**src/rtl/alm_pkg.sv**
```systemverilog
// Shared definitions for the ALM multiplier datapath: log-format width and
// field-slicing constants used by the encoder, the multiplication unit and their benches.
package alm_pkg;

  function automatic int LOGW(input int bw);
    return $clog2(bw) + bw - 1;
  endfunction

  localparam int ALM_BW   = 32;
  localparam int K_MSB    = LOGW(ALM_BW) - 1;
  localparam int FRAC_MSB = ALM_BW - 2;

endpackage

```
**src/rtl/alm_lod_encoder.sv**
```systemverilog
// Combinational leading-one detector and priority encoder: k = index of the
// most significant set bit, zero = operand is all zeros (k reads 0 then).
module alm_lod_encoder
  import alm_pkg::*;
#(
  parameter int BW         = ALM_BW,
  parameter int LOG2_WIDTH = $clog2(BW)
) (
  input  logic [BW-1:0]         operand,
  output logic [LOG2_WIDTH-1:0] k,
  output logic                  zero
);

  // Ascending scan: the last set bit seen is the most significant one.
  always_comb begin
    k = '0;
    for (int unsigned i = 0; i < BW; i++) begin
      if (operand[i]) k = LOG2_WIDTH'(i);
    end
  end

  assign zero = (operand == '0);

endmodule

```
**src/rtl/alm_log_encoder.sv**
```systemverilog
// Two-stage pipelined binary-to-log encoder with valid/ready flow control.
// Output is {k, fraction}, fraction being the bits below the leading one, left-aligned.
module alm_log_encoder
  import alm_pkg::*;
#(
  parameter int BW         = ALM_BW,
  parameter int LOG2_WIDTH = $clog2(BW)
) (
  input  logic                         clk,
  input  logic                         rst_n,
  input  logic                         in_valid,
  output logic                         in_ready,
  input  logic [BW-1:0]                operand,
  output logic                         out_valid,
  input  logic                         out_ready,
  output logic [LOG2_WIDTH+BW-2:0]     log_concat_format,
  output logic                         zero_flag
);

  logic                  r_s1_valid;
  logic [BW-2:0]         r_s1_operand;
  logic [LOG2_WIDTH-1:0] r_s1_k;
  logic                  r_s1_z;

  logic                  r_s2_valid;
  logic [LOG2_WIDTH-1:0] r_s2_k;
  logic [BW-2:0]         r_s2_frac;
  logic                  r_s2_z;

  logic                  w_s1_adv;
  logic                  w_s2_adv;
  logic [LOG2_WIDTH-1:0] w_k;
  logic                  w_z;
  logic [LOG2_WIDTH-1:0] w_shamt;
  logic [BW-2:0]         w_frac;

  assign w_s2_adv = !r_s2_valid || out_ready;
  assign w_s1_adv = !r_s1_valid || w_s2_adv;
  assign in_ready = w_s1_adv;

  alm_lod_encoder #(
    .BW         (BW),
    .LOG2_WIDTH (LOG2_WIDTH)
  ) u_lod (
    .operand (operand),
    .k       (w_k),
    .zero    (w_z)
  );

  // The leading one itself is never stored: shifting the lower BW-1 bits by
  // BW-1-k pushes it out of the top, leaving the left-aligned fraction.
  assign w_shamt = LOG2_WIDTH'(BW - 1) - r_s1_k;
  assign w_frac  = r_s1_operand << w_shamt;

  always_ff @(posedge clk or negedge rst_n) begin
    if (!rst_n) begin
      r_s1_valid   <= 1'b0;
      r_s1_operand <= '0;
      r_s1_k       <= '0;
      r_s1_z       <= 1'b0;
    end else if (w_s1_adv) begin
      r_s1_valid <= in_valid;
      if (in_valid) begin
        r_s1_operand <= operand[BW-2:0];
        r_s1_k       <= w_k;
        r_s1_z       <= w_z;
      end
    end
  end

  always_ff @(posedge clk or negedge rst_n) begin
    if (!rst_n) begin
      r_s2_valid <= 1'b0;
      r_s2_k     <= '0;
      r_s2_frac  <= '0;
      r_s2_z     <= 1'b0;
    end else if (w_s2_adv) begin
      r_s2_valid <= r_s1_valid;
      if (r_s1_valid) begin
        r_s2_k    <= r_s1_k;
        r_s2_frac <= w_frac;
        r_s2_z    <= r_s1_z;
      end
    end
  end

  assign out_valid         = r_s2_valid;
  assign log_concat_format = {r_s2_k, r_s2_frac};
  assign zero_flag         = r_s2_z;

endmodule

```
**config.mk**
```make
export PLATFORM = asap7
export DESIGN_NAME = alm_log_encoder
export DESIGN_NICKNAME = d
export VERILOG_FILES = /design/src/rtl/alm_pkg.sv /design/src/rtl/alm_lod_encoder.sv /design/src/rtl/alm_log_encoder.sv
export SDC_FILE = /design/constraint.sdc
export NUM_CORES = 1
export LEC_CHECK = 0
export ABC_CLOCK_PERIOD_IN_PS = 510
export BUFFER_PORTS_ARGS = -buffer_cell BUFx4_ASAP7_75t_R
export CORE_MARGIN = 0.5
export CORE_UTILIZATION = 45
export CORNER = BC
export CTS_CLUSTER_SIZE = 24
export DETAILED_ROUTE_END_ITERATION = 7
export PLACE_DENSITY_LB_ADDON = 0.3
export SLEW_MARGIN = 40
export SYNTH_ARGS = -nofsm -noshare
export SYNTH_HDL_FRONTEND = slang
export SYNTH_HIERARCHICAL = 1
export SYNTH_MINIMUM_KEEP_SIZE = 0
export SYNTH_SLANG_ARGS = --single-unit
```
**constraint.sdc**
```tcl
# times in ps, capacitances in fF
create_clock -name clk -period 510 [get_ports clk]
set_input_delay 25.5 -clock clk [delete_from_list [all_inputs] [get_ports clk]]
set_output_delay 25.5 -clock clk [all_outputs]
set_load 2 [all_outputs]
```
==> impl_results.md <==
* Status: complete, no violations
* Sequential share of the synthesized area at a little over a third
* Fmax at 3210 MHz
* Setup Skew at ~3.8 ps
* Row count at 48
* CTS H-tree lvls at 3
* Setup violations, final at 0
* CP cell instances: INVx3 > OA211x2 > OA33x2 > OA211x2 > OR4x1
* Share of Yosys cell area claimed by the top area cell type at ~36%
* Final setup TNS at 0 ps
* CTS tree: done
* Leak at just under 0.05 uW
* Dpl cell area at around 90 sq um
* Resize count post-CTS at 0
* Yosys warnings at 33
* R2R setup slack at slightly below 200 ps
* Antenna diodes at 0
* Synthesized area at 79.1 sq um
* Slew Limit Fails at 0
* Syn Area/Cell at around 0.13 sq um
* CP endpoint kind: register
* DRC at 0
* Worst stage delay on the critical path at approximately 120 ps
* Slew @ Worst Pin at roughly 180 ps
* RSZ-0062 raised after global routing: no
* Vias in the first global route at just under 6000
* Gr ovfl total at 0
* CP required at roughly 550 ps
* Worst min path class: primary input to asynchronous set/reset pin
* Max VDD drop at around 2.2 mV
* DPL Wire Length at roughly 1300 microns
* Placed Cells at ~830
* Final cell count without fillers at 880
* Post-CTS Setup Inserts at 0
* Top cells by count, synth: INVx1 (81), DFFASRHQNx1 (76), AO21x1 (72), OA211x2 (69), NOR2x1 (49)
* Crit path kind: register to register
* Synth Register Bits at 76
* Routed Antenna Nets at 0
* Main synth FF type: DFFASRHQNx1
* Fin. Hold Viols at 0
* Worst slew margin at 42.8%
* Layout cell share with drive strength beyond 1 at between 30% and 40%
* Mapped Cells at 627
* Pwr dens at between 9000 and 10000 mW/mm^2
* Hold_buf cts at 32
* Post-synth top area cell: DFFASRHQNx1
* Vias per std cell at between 7 and 8
* Crit Path Max Fanout at 37
* Synth top area cells: DFFASRHQNx1 (36%), OA211x2 (10%), AO21x1 (8.0%)
* WL/cell at approximately 2.0 microns
* CP max-delay cell: DFFASRHQNx1
* DR pass1 iterations at 4
* IO Port Bufs at 74
* Initial core utilization at 46.3%
* Initial drt markers at ~200
* Height of the die at between 10 and 15 microns
* Die Area at around 200 sq um
* Via Count at between 6000 and 7000
* Reg2Reg Capture Point: r_s2_frac[28]
* Final instance area at ~93 sq um
* Fill cells at 949
* Layout area overhead at 18.2%
* Fin crit share at between 60% and 70%
* Most frequent cell after synthesis: INVx1
* Netlist cell types at 31
* Largest net degree at the start of global routing at 77
* First-pass GRT wire length at 2850 microns
* Critical R2R Launch: r_s1_k[0]
* Io pins at 75
* Number of CTS-inserted buffers at 9
* CP Launch Type: register
* Core area at between 150 and 200 sq um
* Critical path data arrival time at around 360 ps
* RePlAce Congestion at a little under 0.6
* FFs w/ async S/R, synth at 100%
* Final #Nets at ~820
* R2R cell count at 5
* Die width at around 14 microns
* Root Buffer: BUFx4
* Total of max-cap violations at 0
* Clock Latency Late Sink at around 49 ps
* Tot GR Track Use at 10.7%
* Final Critical Period at between 300 and 400 ps
* Total Routed Length at about 1800 microns
* Clock buffer depth at 2
* Most used cell, CP: OA211x2
* Clock-pin slew on the worst setup and hold paths at roughly 18 ps
* Clock sink count at 76
## logic make-up (layout without fill, tap and decap cells)
logic type,after synthesis,after routing,share of synthesized area [%]
simple gates,188,188,21.1
other cells,1,76,0.0553
flops,76,76,36.4
buf+inv,128,210,9.24
compound gates,234,234,33.2
## cells in the final DEF, fill, tap and decap left out, types with 7 or more instances in the layout
| cell type | count |
|---|---|
| BUFx4 | 83 |
| INVx1 | 81 |
| DFFASRHQNx1 | 76 |
| TIEHIx1 | 76 |
| AO21x1 | 72 |
| OA211x2 | 69 |
| NOR2x1 | 49 |
| OR3x1 | 42 |
| BUFx2 | 33 |
| NAND2x1 | 30 |
| OA21x2 | 25 |
| AND2x2 | 22 |
| OR2x2 | 21 |
| AO32x1 | 21 |
| AO22x1 | 16 |
| AND3x1 | 12 |
| AOI21x1 | 11 |
| OR4x1 | 10 |
| AO221x1 | 7 |
## worst max-delay path, delay by kind of cell (launching register included)
family	cells	cell delay (ps)
flops	1	118
compound gates	3	111
simple gates	1	27
buf+inv	1	48
## how the worst max path moves through the flow
stage,slack (ps),cells past startpoint,start,endpoint
floorplan,312,6,r_s1_k[1],r_s2_frac[28]
global placement,210,5,r_s1_k[0],r_s2_frac[28]
detailed placement,207,5,r_s1_k[0],r_s2_frac[28]
CTS,204,5,r_s1_k[0],r_s2_frac[28]
global route,190,5,r_s1_k[0],r_s2_frac[28]
finish,199,5,r_s1_k[0],r_s2_frac[28]
## final cells by class
type                            instances  area [sq um]  share of cell area, %
Clock inverter                          5         0.423                  0.453
Tie cell                               76          3.32                   3.56
Sequential cell                        76          28.8                   30.8
Timing Repair Buffer                  109          10.2                   10.9
Clock buffer                           11          1.17                   1.25
Inverter                               85          3.79                   4.06
Multi-Input combinational cell        422          42.9                   45.9
Tap cell                               96          2.80                   3.00
## stage by stage
stage	total power [uW]	setup slack [ps]	hold WS, ps	util [%]
6_report	847	199	0.423	54.7
5_1_grt	876	190	1.36	54.7
4_1_cts	848	204	1.79	54.7
3_5_place_dp	703	207	41.0	52.4
3_3_place_gp	700	210	39.9	52.4
2_1_floorplan	602	312	8.60	-
## flip-flops by register name, summed over array words and instances (netlist names)
register      cells
out_valid         1
r_s1_k            5
r_s1_operand     31
r_s1_valid        1
r_s1_z            1
r_s2_frac        31
r_s2_k            5
zero_flag         1
## metal layers
layer  vias up  track usage [%]  routed length, microns
M3         421             20.6                     865
M4          60             2.33                     172
M5           0             3.53                      59
M1        2455                -                       -
M2        3459             25.8                     683
M7           -                0                       0
M6           0                0                       0
## report_power, final
part | switching (uW) | internal (uW)
logic | 199 | 220
registers | 38.5 | 248
clock network | 82.8 | 59.4
total | 321 | 527
No activity file was read; power rests on OpenSTA's default activity.
